## src/rtl/switch_fabric_pkg.sv

```systemverilog
// Shared definitions for the switch-fabric egress path: flit geometry,
// field positions and the serializer state encoding.
package switch_fabric_pkg;

  function automatic int flit_width(input int data_w, input int addr_w, input int vc_w);
    return data_w + addr_w + vc_w + 3;
  endfunction

  // Control bits sit at the top of the flit, above vc/dest/data.
  function automatic int valid_bit(input int fw);
    return fw - 1;
  endfunction

  function automatic int head_bit(input int fw);
    return fw - 2;
  endfunction

  function automatic int tail_bit(input int fw);
    return fw - 3;
  endfunction

  localparam int DATA_WIDTH_DEF       = 128;
  localparam int ADDRESS_WIDTH_DEF    = 4;
  localparam int VC_ADDRESS_WIDTH_DEF = 1;
  localparam int FLIT_WIDTH_DEF       = flit_width(DATA_WIDTH_DEF, ADDRESS_WIDTH_DEF,
                                                   VC_ADDRESS_WIDTH_DEF);

  localparam int VALID_BIT = valid_bit(FLIT_WIDTH_DEF);
  localparam int HEAD_BIT  = head_bit(FLIT_WIDTH_DEF);
  localparam int TAIL_BIT  = tail_bit(FLIT_WIDTH_DEF);
  localparam int VC_MSB    = TAIL_BIT - 1;
  localparam int VC_LSB    = DATA_WIDTH_DEF + ADDRESS_WIDTH_DEF;
  localparam int DEST_MSB  = VC_LSB - 1;
  localparam int DEST_LSB  = DATA_WIDTH_DEF;

  typedef enum logic {
    IDLE = 1'b0,
    SEND = 1'b1
  } state_t;

endpackage

```

## src/rtl/flit_serializer_if.sv

```systemverilog
// Wide-word handshake between the fabric aggregation stage and the serializer.
interface flit_serializer_if #(
  parameter int WORD_WIDTH = 4 * 136
);
  logic [WORD_WIDTH-1:0] i_data_in;
  logic                  i_valid_in;
  logic                  o_ready_in;

  modport master (output i_data_in, output i_valid_in, input o_ready_in);
  modport slave  (input i_data_in, input i_valid_in, output o_ready_in);
endinterface

```

## src/rtl/flit_serializer_slot_select.sv

```systemverilog
// Lowest-set-bit priority encoder used to pick the next pending flit slot.
module slot_select #(
  parameter  int N     = 4,
  localparam int IDX_W = (N > 1) ? $clog2(N) : 1
) (
  input  logic [N-1:0]     mask,
  output logic [IDX_W-1:0] idx,
  output logic             any
);

  // Scanning downward lets the lowest set bit win.
  always_comb begin
    idx = '0;
    for (int i = N - 1; i >= 0; i--) begin
      if (mask[i]) idx = IDX_W'(i);
    end
  end

  assign any = |mask;

endmodule

```

## src/rtl/flit_serializer.sv

```systemverilog
// Serializes a word of NOC_SPEEDUP packed flits onto one credit-controlled router port.
// Optional framing/credit checker: define FLIT_SERIALIZER_PROTO_CHECK_EN.
module flit_serializer
  import switch_fabric_pkg::*;
#(
  parameter  int DATA_WIDTH       = 128,
  parameter  int ADDRESS_WIDTH    = 4,
  parameter  int VC_ADDRESS_WIDTH = 1,
  parameter  int NOC_SPEEDUP      = 4,
  parameter  int BUFFER_DEPTH     = 8,
  localparam int FLIT_WIDTH       = flit_width(DATA_WIDTH, ADDRESS_WIDTH, VC_ADDRESS_WIDTH)
) (
  input  logic                  clk,
  input  logic                  rst,
  flit_serializer_if.slave      word,
  output logic [FLIT_WIDTH-1:0] o_flit_out,
  output logic                  o_flit_valid,
  input  logic                  i_credit_in,
  output logic                  o_proto_err
);

  localparam int IDX_W  = (NOC_SPEEDUP > 1) ? $clog2(NOC_SPEEDUP) : 1;
  localparam int CRED_W = $clog2(BUFFER_DEPTH + 1);
  localparam int VB     = valid_bit(FLIT_WIDTH);
  localparam logic [CRED_W-1:0] CRED_MAX = CRED_W'(BUFFER_DEPTH);

  state_t                 state, state_d;
  logic [NOC_SPEEDUP-1:0] pend_mask, pend_mask_d, in_mask, rest_mask;
  logic [FLIT_WIDTH-1:0]  hold [NOC_SPEEDUP];
  logic [FLIT_WIDTH-1:0]  cur_flit;
  logic [CRED_W-1:0]      credits;
  logic [IDX_W-1:0]       sel;
  logic                   any_pend, send, last, ready, accept;

  always_comb begin
    for (int s = 0; s < NOC_SPEEDUP; s++) begin
      in_mask[s] = word.i_data_in[s*FLIT_WIDTH + VB];
    end
  end

  slot_select #(.N(NOC_SPEEDUP)) u_slot_select (
    .mask (pend_mask),
    .idx  (sel),
    .any  (any_pend)
  );

  assign cur_flit  = hold[sel];
  assign rest_mask = pend_mask & ~(NOC_SPEEDUP'(1) << sel);
  assign send      = (state == SEND) && any_pend && (credits != '0);
  // Finishing the last pending flit frees the hold register in the same cycle.
  assign last      = send && (rest_mask == '0);
  assign ready     = (state == IDLE) || last;
  assign accept    = word.i_valid_in && ready;

  assign word.o_ready_in = ready;

  always_comb begin
    state_d      = state;
    pend_mask_d  = pend_mask;
    o_flit_out   = '0;
    o_flit_valid = 1'b0;
    case (state)
      IDLE: ;
      SEND: begin
        o_flit_out   = cur_flit;
        o_flit_valid = send;
        if (send) begin
          pend_mask_d = rest_mask;
          if (last) state_d = IDLE;
        end
      end
      default: state_d = IDLE;
    endcase
    // A word with no valid slots is dropped without leaving IDLE.
    if (accept) begin
      pend_mask_d = in_mask;
      state_d     = (|in_mask) ? SEND : IDLE;
    end
  end

  // ---- stage boundary: control state and credit counter ----
  always_ff @(posedge clk) begin
    if (rst) begin
      state     <= IDLE;
      pend_mask <= '0;
    end else begin
      state     <= state_d;
      pend_mask <= pend_mask_d;
    end
  end

  always_ff @(posedge clk) begin
    if (rst) begin
      credits <= CRED_MAX;
    end else if (send && !i_credit_in) begin
      credits <= credits - CRED_W'(1);
    end else if (!send && i_credit_in && (credits != CRED_MAX)) begin
      credits <= credits + CRED_W'(1);
    end
  end

  // ---- stage boundary: hold register (datapath, no reset) ----
  always_ff @(posedge clk) begin
    if (accept) begin
      for (int s = 0; s < NOC_SPEEDUP; s++) begin
        hold[s] <= word.i_data_in[s*FLIT_WIDTH +: FLIT_WIDTH];
      end
    end
  end

`ifdef FLIT_SERIALIZER_PROTO_CHECK_EN
  localparam int HB = head_bit(FLIT_WIDTH);
  localparam int TB = tail_bit(FLIT_WIDTH);

  logic pkt_open, proto_err, head, tail, bad;

  assign head = cur_flit[HB];
  assign tail = cur_flit[TB];
  // A head must find no open packet and any other flit must find one.
  assign bad  = (send && (head == pkt_open)) || (i_credit_in && (credits == CRED_MAX));

  always_ff @(posedge clk) begin
    if (rst) begin
      pkt_open  <= 1'b0;
      proto_err <= 1'b0;
    end else begin
      if (bad) proto_err <= 1'b1;
      if (send) pkt_open <= tail ? 1'b0 : (head ? 1'b1 : pkt_open);
    end
  end

  assign o_proto_err = proto_err;
`else
  assign o_proto_err = 1'b0;
`endif

endmodule
```

## src/flat_wrapper.sv

```systemverilog
// flat-port wrapper written by rule: the top's interface ports become plain ports
module flit_serializer_flat import switch_fabric_pkg::*;
#(
  parameter  int DATA_WIDTH       = 128,
  parameter  int ADDRESS_WIDTH    = 4,
  parameter  int VC_ADDRESS_WIDTH = 1,
  parameter  int NOC_SPEEDUP      = 4,
  parameter  int BUFFER_DEPTH     = 8,
  localparam int FLIT_WIDTH       = flit_width(DATA_WIDTH, ADDRESS_WIDTH, VC_ADDRESS_WIDTH)
)
  (clk, rst, o_flit_out, o_flit_valid, i_credit_in, o_proto_err, word_i_data_in, word_i_valid_in, word_o_ready_in);
  flit_serializer_if word_i ();
  input  logic clk;
  input  logic rst;
  output logic [FLIT_WIDTH-1:0] o_flit_out;
  output logic o_flit_valid;
  input  logic i_credit_in;
  output logic o_proto_err;
  input wire logic [$bits(word_i.i_data_in)-1:0] word_i_data_in;
  input wire logic [$bits(word_i.i_valid_in)-1:0] word_i_valid_in;
  output wire logic [$bits(word_i.o_ready_in)-1:0] word_o_ready_in;
  assign word_i.i_data_in = word_i_data_in;
  assign word_i.i_valid_in = word_i_valid_in;
  assign word_o_ready_in = word_i.o_ready_in;
  flit_serializer #(.DATA_WIDTH(DATA_WIDTH), .ADDRESS_WIDTH(ADDRESS_WIDTH), .VC_ADDRESS_WIDTH(VC_ADDRESS_WIDTH), .NOC_SPEEDUP(NOC_SPEEDUP), .BUFFER_DEPTH(BUFFER_DEPTH)) u_core (.clk(clk), .rst(rst), .word(word_i), .o_flit_out(o_flit_out), .o_flit_valid(o_flit_valid), .i_credit_in(i_credit_in), .o_proto_err(o_proto_err));
endmodule
```

## config.mk

```make
export PLATFORM = ihp-sg13g2
export DESIGN_NAME = flit_serializer_flat
export DESIGN_NICKNAME = d
export VERILOG_FILES = /design/src/rtl/switch_fabric_pkg.sv /design/src/rtl/flit_serializer_if.sv /design/src/rtl/flit_serializer_slot_select.sv /design/src/rtl/flit_serializer.sv /design/src/flat_wrapper.sv
export SDC_FILE = /design/constraint.sdc
export NUM_CORES = 1
export LEC_CHECK = 0
export BUFFER_PORTS_ARGS = -buffer_cell sg13g2_buf_2
export CAP_MARGIN = 20
export CELL_PAD_IN_SITES_DETAIL_PLACEMENT = 0
export CELL_PAD_IN_SITES_GLOBAL_PLACEMENT = 1
export CORE_ASPECT_RATIO = 1.4
export CORE_MARGIN = 22
export CORE_UTILIZATION = 49
export DETAILED_ROUTE_END_ITERATION = 6
export GPL_ROUTABILITY_DRIVEN = 1
export HOLD_SLACK_MARGIN = 0.1
export PLACE_DENSITY = 0.88
export SYNTH_ARGS = -nofsm -noshare
export SYNTH_HDL_FRONTEND = slang
export SYNTH_SLANG_ARGS = --single-unit
```

## constraint.sdc

```tcl
create_clock -name clk -period 4.5 [get_ports clk]
set_input_delay 0.9 -clock clk [delete_from_list [all_inputs] [get_ports clk]]
set_output_delay 0.9 -clock clk [all_outputs]
set_load 0.005 [all_outputs]
```

==> results.md, run 1 <==
* Core area at 94400 sq um
* Fin area at ~60000 sq um
* Worst Setup End Kind: output port
* Combinational share of power at between 10 and 15%
* CTS root buf: buf_16
* Synth warnings at 1
* Final period util at 70.1%
* Post-cts hold buffer count at 0
* Peak supply drop at 0.00436 V
* Area Growth Syn to Fin at 29.0%
* Largest family of logic cells by synthesized area: multiplexers
* Vias/cell at ~5.6
* Commonest non-fill, non-tap cells in the layout: 697 x buf_2, 680 x mux2_1, 553 x dfrbpq_1, 553 x tiehi, 200 x buf_1
* FILL cells at between 4000 and 5000
* P per Cell Area at 239 nW/um^2
* Routed Metal2 length at 56200 microns
* Antenna Nets Post-Route at 0
* Num tapcells at 0
* Routed via count at 18300
* Cts bufs inserted at 87
* R2R Path End: u_core.hold[1][46]
* WP data required at roughly 3.6 ns
* CTS tree: built
* Cells after Synth at about 1900
* CTS sink cnt at 553
* Fin util at 63.7%
* Clk pwr share at roughly 33%
* Vias in the first global route at 20000
* Mapped Area at between 40000 and 50000 sq um
* Violated checks: max-fanout violations
* # DRC at 0
* Slew Viols, Final at 0
* Worst setup startpoint: u_core.pend_mask[0]
* Worst-Skew Late Latency at between 0.3 and 0.4 ns
* Setup TNS at 0 ns
* Min cycle time layout at 3.16 ns
* Compound-cell area share of the yosys netlist at 6.34%
* Sequential fraction of design power at between 50 and 60%
* Xor/xnor share of the synthesized area at less than 1%
* Crit start category: flip-flop
* Detailed Routing Iterations Pass 1 at 5
* Largest net degree at the start of global routing at 17
* Port bufs at 685
* Internal Pwr Total at approximately 12 mW
* Min-delay worst type: reg -> reg
* I/O pin count at about 690
* Clock tree buffer depth at 3
* Status: complete, but fails checks
* WL Metal3 at roughly 58000 microns
* Ant diodes at 0
* WL per Instance at about 36 microns
* Hold endpoint: u_core.hold[1][135]
* #FFs+latches synth at between 500 and 600
* DP Worst Slack at around 1.6 ns
* H-tree depth at 4
* Die Y at 409 microns
* Total leakage power at ~2600 nW
* Simple-gate area share of the yosys netlist at around 3%
* Worst r2r src: u_core.pend_mask[0]
* Ys flop type: dfrbpq_1
* Clock Skews at 0.00980 ns
* Min-delay src: u_core.hold[1][135]
* Slack of the critical path at 1.34 ns
* DRT Wirelength at between 100000 and 150000 microns
* Num rows at 96
* RSZ-0062 raised after global routing: false
* Fmax at between 300 and 400 MHz
* Hpwl dp at just under 100000 microns
* Seq/Total Area, Yosys at between 50% and 60%
* Avg Inst Size Synth at 24.8 sq um
* Total of max-cap violations at 0
* R2R Setup Slk at approximately 1.9 ns
* CP Class: reg -> out
* Die width at 305 microns
* Metal4 Wirelength at about 2700 microns
* Share of cells above drive strength 1 at 24.4%
* Initial antenna violation count at 0
* Post_cts resized at 0
* Worst Reg-to-Reg Cells at 7
* Setup violators final at 0
* Final hold vios at 0
* Final nets at between 3000 and 4000
* Post-CTS Setup Bufs at 0
* Global-route usage over all layers at a little under an eighth
* Netlist cell types at 29
* Starting DRT DRC Count at roughly 1000
* Slew @ Worst Pin at around 1.0 ns
* First-pass GRT wire length at around 170000 microns
* Hold_ws at just over 0.3 ns
* Sw power at about 2.6 mW
* Grt ovf at 0
* Max FO, Critical Path at 8
* Switching share of power at between 10% and 20%
* Die area at roughly 120000 sq um
* Final GP Congestion at around 0.68
* Placed Area at 55700 sq um
* Rel. slew slack at between 50% and 60%
* Most common cell after layout, fill and taps aside: buf_2
* Crit path DAT at 2.26 ns
* Multiplexer area fraction after synthesis at around a quarter
* Hold path depth at 2
* Pins over their fanout limit at 1
* Initial Util at about 49%
* CTS clk-pin slew, worst paths at roughly 0.020 ns
## worst max-delay path, stage by stage (launching register included)
cell,delay (ns)
dfrbpq_1,0.23
nor3_2,0.16
and2_1,0.22
buf_2,0.20
buf_1,0.24
buf_1,0.20
buf_1,0.22
buf_1,0.17
a22oi_1,0.08
a21oi_1,0.09
buf_2,0.10
## flip-flops by register name (all words and copies together) (netlist names)
register and count:
u_core.hold 544, u_core.credits 4, u_core.pend_mask 4, u_core.state 1
## logic make-up after synthesis
logic type / after synthesis
xor gates and xnor gates: 1
DFF: 553
buffers and inverters: 167
AOI/OAI and AO/OA: 296
other: 2
and+or+nand+nor: 178
muxes: 680
## layer usage
metal	GRT usage, %	vias to the layer above	share of wire, %
Metal1	-	9470	-
Metal2	27.1	8490	48
Metal3	21.1	374	49
Metal4	0.276	12	2.3
Metal5	0	-	0.13
## how the worst max path moves through the flow
stage | end | cells past startpoint
finish | o_flit_out[34] | 10
global route | o_flit_out[33] | 10
CTS | o_flit_out[34] | 10
detailed placement | u_core.hold[1][46] | 7
global placement | u_core.hold[1][49] | 7
floorplan | o_flit_out[100] | 9
## cell usage after synthesis (all sizes together), types with 4 or more instances
cell type    n  area [sq um]
mux2       680         12300
dfrbpq     553         27100
buf        155          2770
a21oi      145          1320
nand2      144          1050
a22oi      138          1500
inv         12          65.3
nor2        11          79.8
o21ai        8          72.6
nand2b       4          36.3
or2          4          36.3
## cell type report
| type | instances | area (sq um) | area share (%) |
|---|---|---|---|
| Inverter | 12 | 65.3 | 0.109 |
| Clock buffer | 98 | 4450 | 7.39 |
| Timing Repair Buffer | 900 | 7830 | 13.0 |
| Sequential cell | 553 | 27100 | 45.1 |
| Tie cell | 554 | 4020 | 6.69 |
| Multi-Input combinational cell | 1155 | 16700 | 27.7 |
| Clock inverter | 1 | 5.44 | 0.00905 |
## per-stage QoR
stage / power, mW / instances
detailed placement: 9.70 / 3174
floorplan: 9.15 / 2429
CTS: 14.4 / 3273
finish: 14.4 / 3273
global route: 14.8 / 3273
global placement: 9.63 / 3174
## power by group through the flow
stage | sequential [mW] | combinational (mW) | clock, mW
final | 7.93 | 1.76 | 4.68
after global routing | 7.99 | 1.91 | 4.88
after CTS | 7.93 | 1.75 | 4.71
after detailed placement | 7.97 | 1.73 | 0
after global placement | 7.94 | 1.69 | 0
after floorplan | 7.84 | 1.31 | 0
(Power assumes the default switching activity.)
==> run 2: changes to the inputs <==
- ABC_AREA: not set -> 1
- CORE_UTILIZATION: 49 -> 40
- PLACE_DENSITY: 0.88 -> 0.78
- clock period: 4.5 -> 2.5 ns (I/O delays scaled with it)
==> run 2 against run 1 <==
Compared with the run above: the flow still finishes with violations (max-fanout violations); worst hold slack better by 0.0044 ns; clock power increased by 81%; sequential power up 79%; routed wire length grew 5.3%; sequential cell count unchanged; critical endpoint is now o_flit_out[65]; largest cell class unchanged; highest routed layer unchanged.
==> results.md, run 2 <==
* Min cycle time layout at around 2.3 ns
* Worst Setup End Kind: output port
* Cell mode on critical path: buf_2
* Slew @ Worst Pin at 0.289 ns
* Most flops, register: u_core.hold
* Ant diodes at 0
* Max reg flops at ~540
* Largest net degree at the start of global routing at 17
* P per Cell Area at 437 nW/um^2
* Routed via count at between 15000 and 20000
* Synth top area cells: dfrbpq_1 58%, mux2_1 21%, nand2b_1 5.3%
* H-tree depth at 4
* Clock Skews at around 0.0096 ns
* I/O pin count at 687
* Total leakage power at approximately 3900 nW
* Crit path DAT at ~1.8 ns
* RSZ-0062 raised after global routing: false
* Vias/cell at approximately 5.5
* Setup TNS at 0 ns
* Violated checks: max-fanout violations
* CTS tree: built
* Post-Layout Cell Count at approximately 3400
* Cts bufs inserted at 87
* Grt ovf at 0
* Total design power at ~27 mW
* Post-synth top cells: 553 x dfrbpq_1, 540 x mux2_1, 272 x nand2b_1
* WL per Instance at ~36 microns
* First-pass GRT wire length at approximately 170000 microns
* Min-delay worst type: reg -> reg
* Commonest non-fill, non-tap cells in the layout: 712 x buf_2, 553 x dfrbpq_1, 553 x tiehi
* Starting DRT DRC Count at between 1000 and 1500
* Rel. slew slack at 88.5%
* Status: complete, but fails checks
* WP data required at 2.00 ns
* Share of cells above drive strength 1 at 24.2%
* Global-route usage over all layers at 10.5%
* Ys flop type: dfrbpq_1
* Total of max-cap violations at 0
* Initial Util at between 40% and 50%
* Hpwl dp at around 100000 microns
* WP buf/inv at 6
* Placed Instances at between 3000 and 4000
* Antenna Nets Post-Route at 0
* Initial antenna violation count at 0
* Max FO, Critical Path at 8
* Worst-Skew Late Latency at roughly 0.33 ns
* CTS sink cnt at 553
* Port bufs at between 600 and 700
* Final nets at around 4000
* Yosys top cell area share at roughly three fifths
* Detailed Routing Iterations Pass 1 at 5
* Netlist cell types at 28
* CP peak stage delay at 0.21 ns
* CTS root buf: buf_16
* Fmax at roughly 430 MHz
* Synth warnings at 1
* Die width at 332 microns
* Post-cts hold buffer count at 0
* Peak supply drop at 0.00750 V
* Worst path slowest cell: dfrbpq_1
* Crit-path cells: inv_1 -> nor3_1 -> buf_8 -> buf_4 -> buf_2 -> buf_1 -> a22oi_1 -> a21oi_1 -> buf_2
* Crit start category: flip-flop
* Mapped Area at 46500 sq um
* Vias in the first global route at 20800
* Cells after Synth at slightly above 2000
* DRT Wirelength at around 120000 microns
* Final hold vios at 0
* Num tapcells at 0
* Final period util at between 90 and 100%
* Clock tree buffer depth at 3
* # DRC at 0
* Seq/Total Area, Yosys at 58.2%
* Area Growth Syn to Fin at 30.5%
* CP delay by family, top: buffers and inverters
* Setup violators final at 0
* Num rows at between 100 and 150
* Core area at 115000 sq um
* Fin util at ~53%
* Pins over their fanout limit at 1
* Cell taking the most area after synthesis: dfrbpq_1
* #FFs+latches synth at 553
* Avg Inst Size Synth at 22.9 sq um
* CP Class: reg -> out
* Final GP Congestion at approximately 0.67
* CTS clk-pin slew, worst paths at 0.03 ns
* Die area at about 150000 sq um
* Slew Viols, Final at 0
* Die Y at 448 microns
* Most common cell after layout, fill and taps aside: buf_2
* Count leader, synth: dfrbpq_1
* Biggest regs: u_core.hold (544), u_core.credits (4), u_core.pend_mask (4)
==> run 2: report_power, final <==
group | switching (mW) | internal [mW]
Sequential | 0.530 | 13.7
Combinational | 1.83 | 2.05
Clock | 2.76 | 5.69
==> run 2: area by class of cell <==
type	instances	area [sq um]
clock buffer	98	4450
clock inverter	1	5.44
fill	6295	54600
inverter	19	112
multi-input combinational	1292	16900
sequential	553	27100
tie	554	4020
timing repair buffer	931	8220
==> run 2: through the flow <==
step	setup WS [ns]	hold slack (ns)	area [sq um]
finish	0.189	0.306	60700
global route	0.00314	0.270	60700
CTS	0.0575	0.266	60700
detailed placement	0.391	0.299	56300
global placement	0.464	0.292	56300
floorplan	1.02	0.277	50500
==> run 2: worst paths after layout <==
kind | slack, ns | depth (start not counted) | start | to
worst min-delay path | 0.31 | 2 | u_core.hold[1][135] | u_core.hold[1][135]
worst max-delay path | 0.19 | 9 | u_core.pend_mask[2] | o_flit_out[65]
worst min register to register | 0.31 | 2 | u_core.hold[1][135] | u_core.hold[1][135]
worst max register to register | 0.70 | 11 | u_core.credits[0] | u_core.hold[3][69]
==> run 2: repair_timing <==
| action | 4_1_cts | 5_1_grt |
|---|---|---|
| setup buffers | 0 | 0 |
| setup endpoints to repair | 10 | 47 |
| gates resized for setup | 1 | 6 |
| cloned | 0 | 0 |
==> run 2: cell families (layout without fill, tap and decap cells) <==
kind of cell	after synthesis	in the layout	share of synthesized area (%)
DFF	553	553	58.2
muxes	540	540	21.1
and+or+nand+nor	452	452	8.75
AOI/OAI and AO/OA	299	299	6.38
buffers and inverters	181	1049	5.54
other	2	554	0.0312
xor gates and xnor gates	1	1	0.0312
==> run 2: routing by layer <==
layer	wire, microns	part of all wire [%]	track usage, %
Metal5	7	0.0057	0
Metal4	2910	2.4	0.454
Metal2	59000	48	23.2
Metal3	61300	50	18.8
==> run 2: tightest hold or removal path, cell delays in order, from the launching register on <==
cell	delay, ns
dfrbpq_1	0.16
inv_1	0.05
o21ai_1	0.06
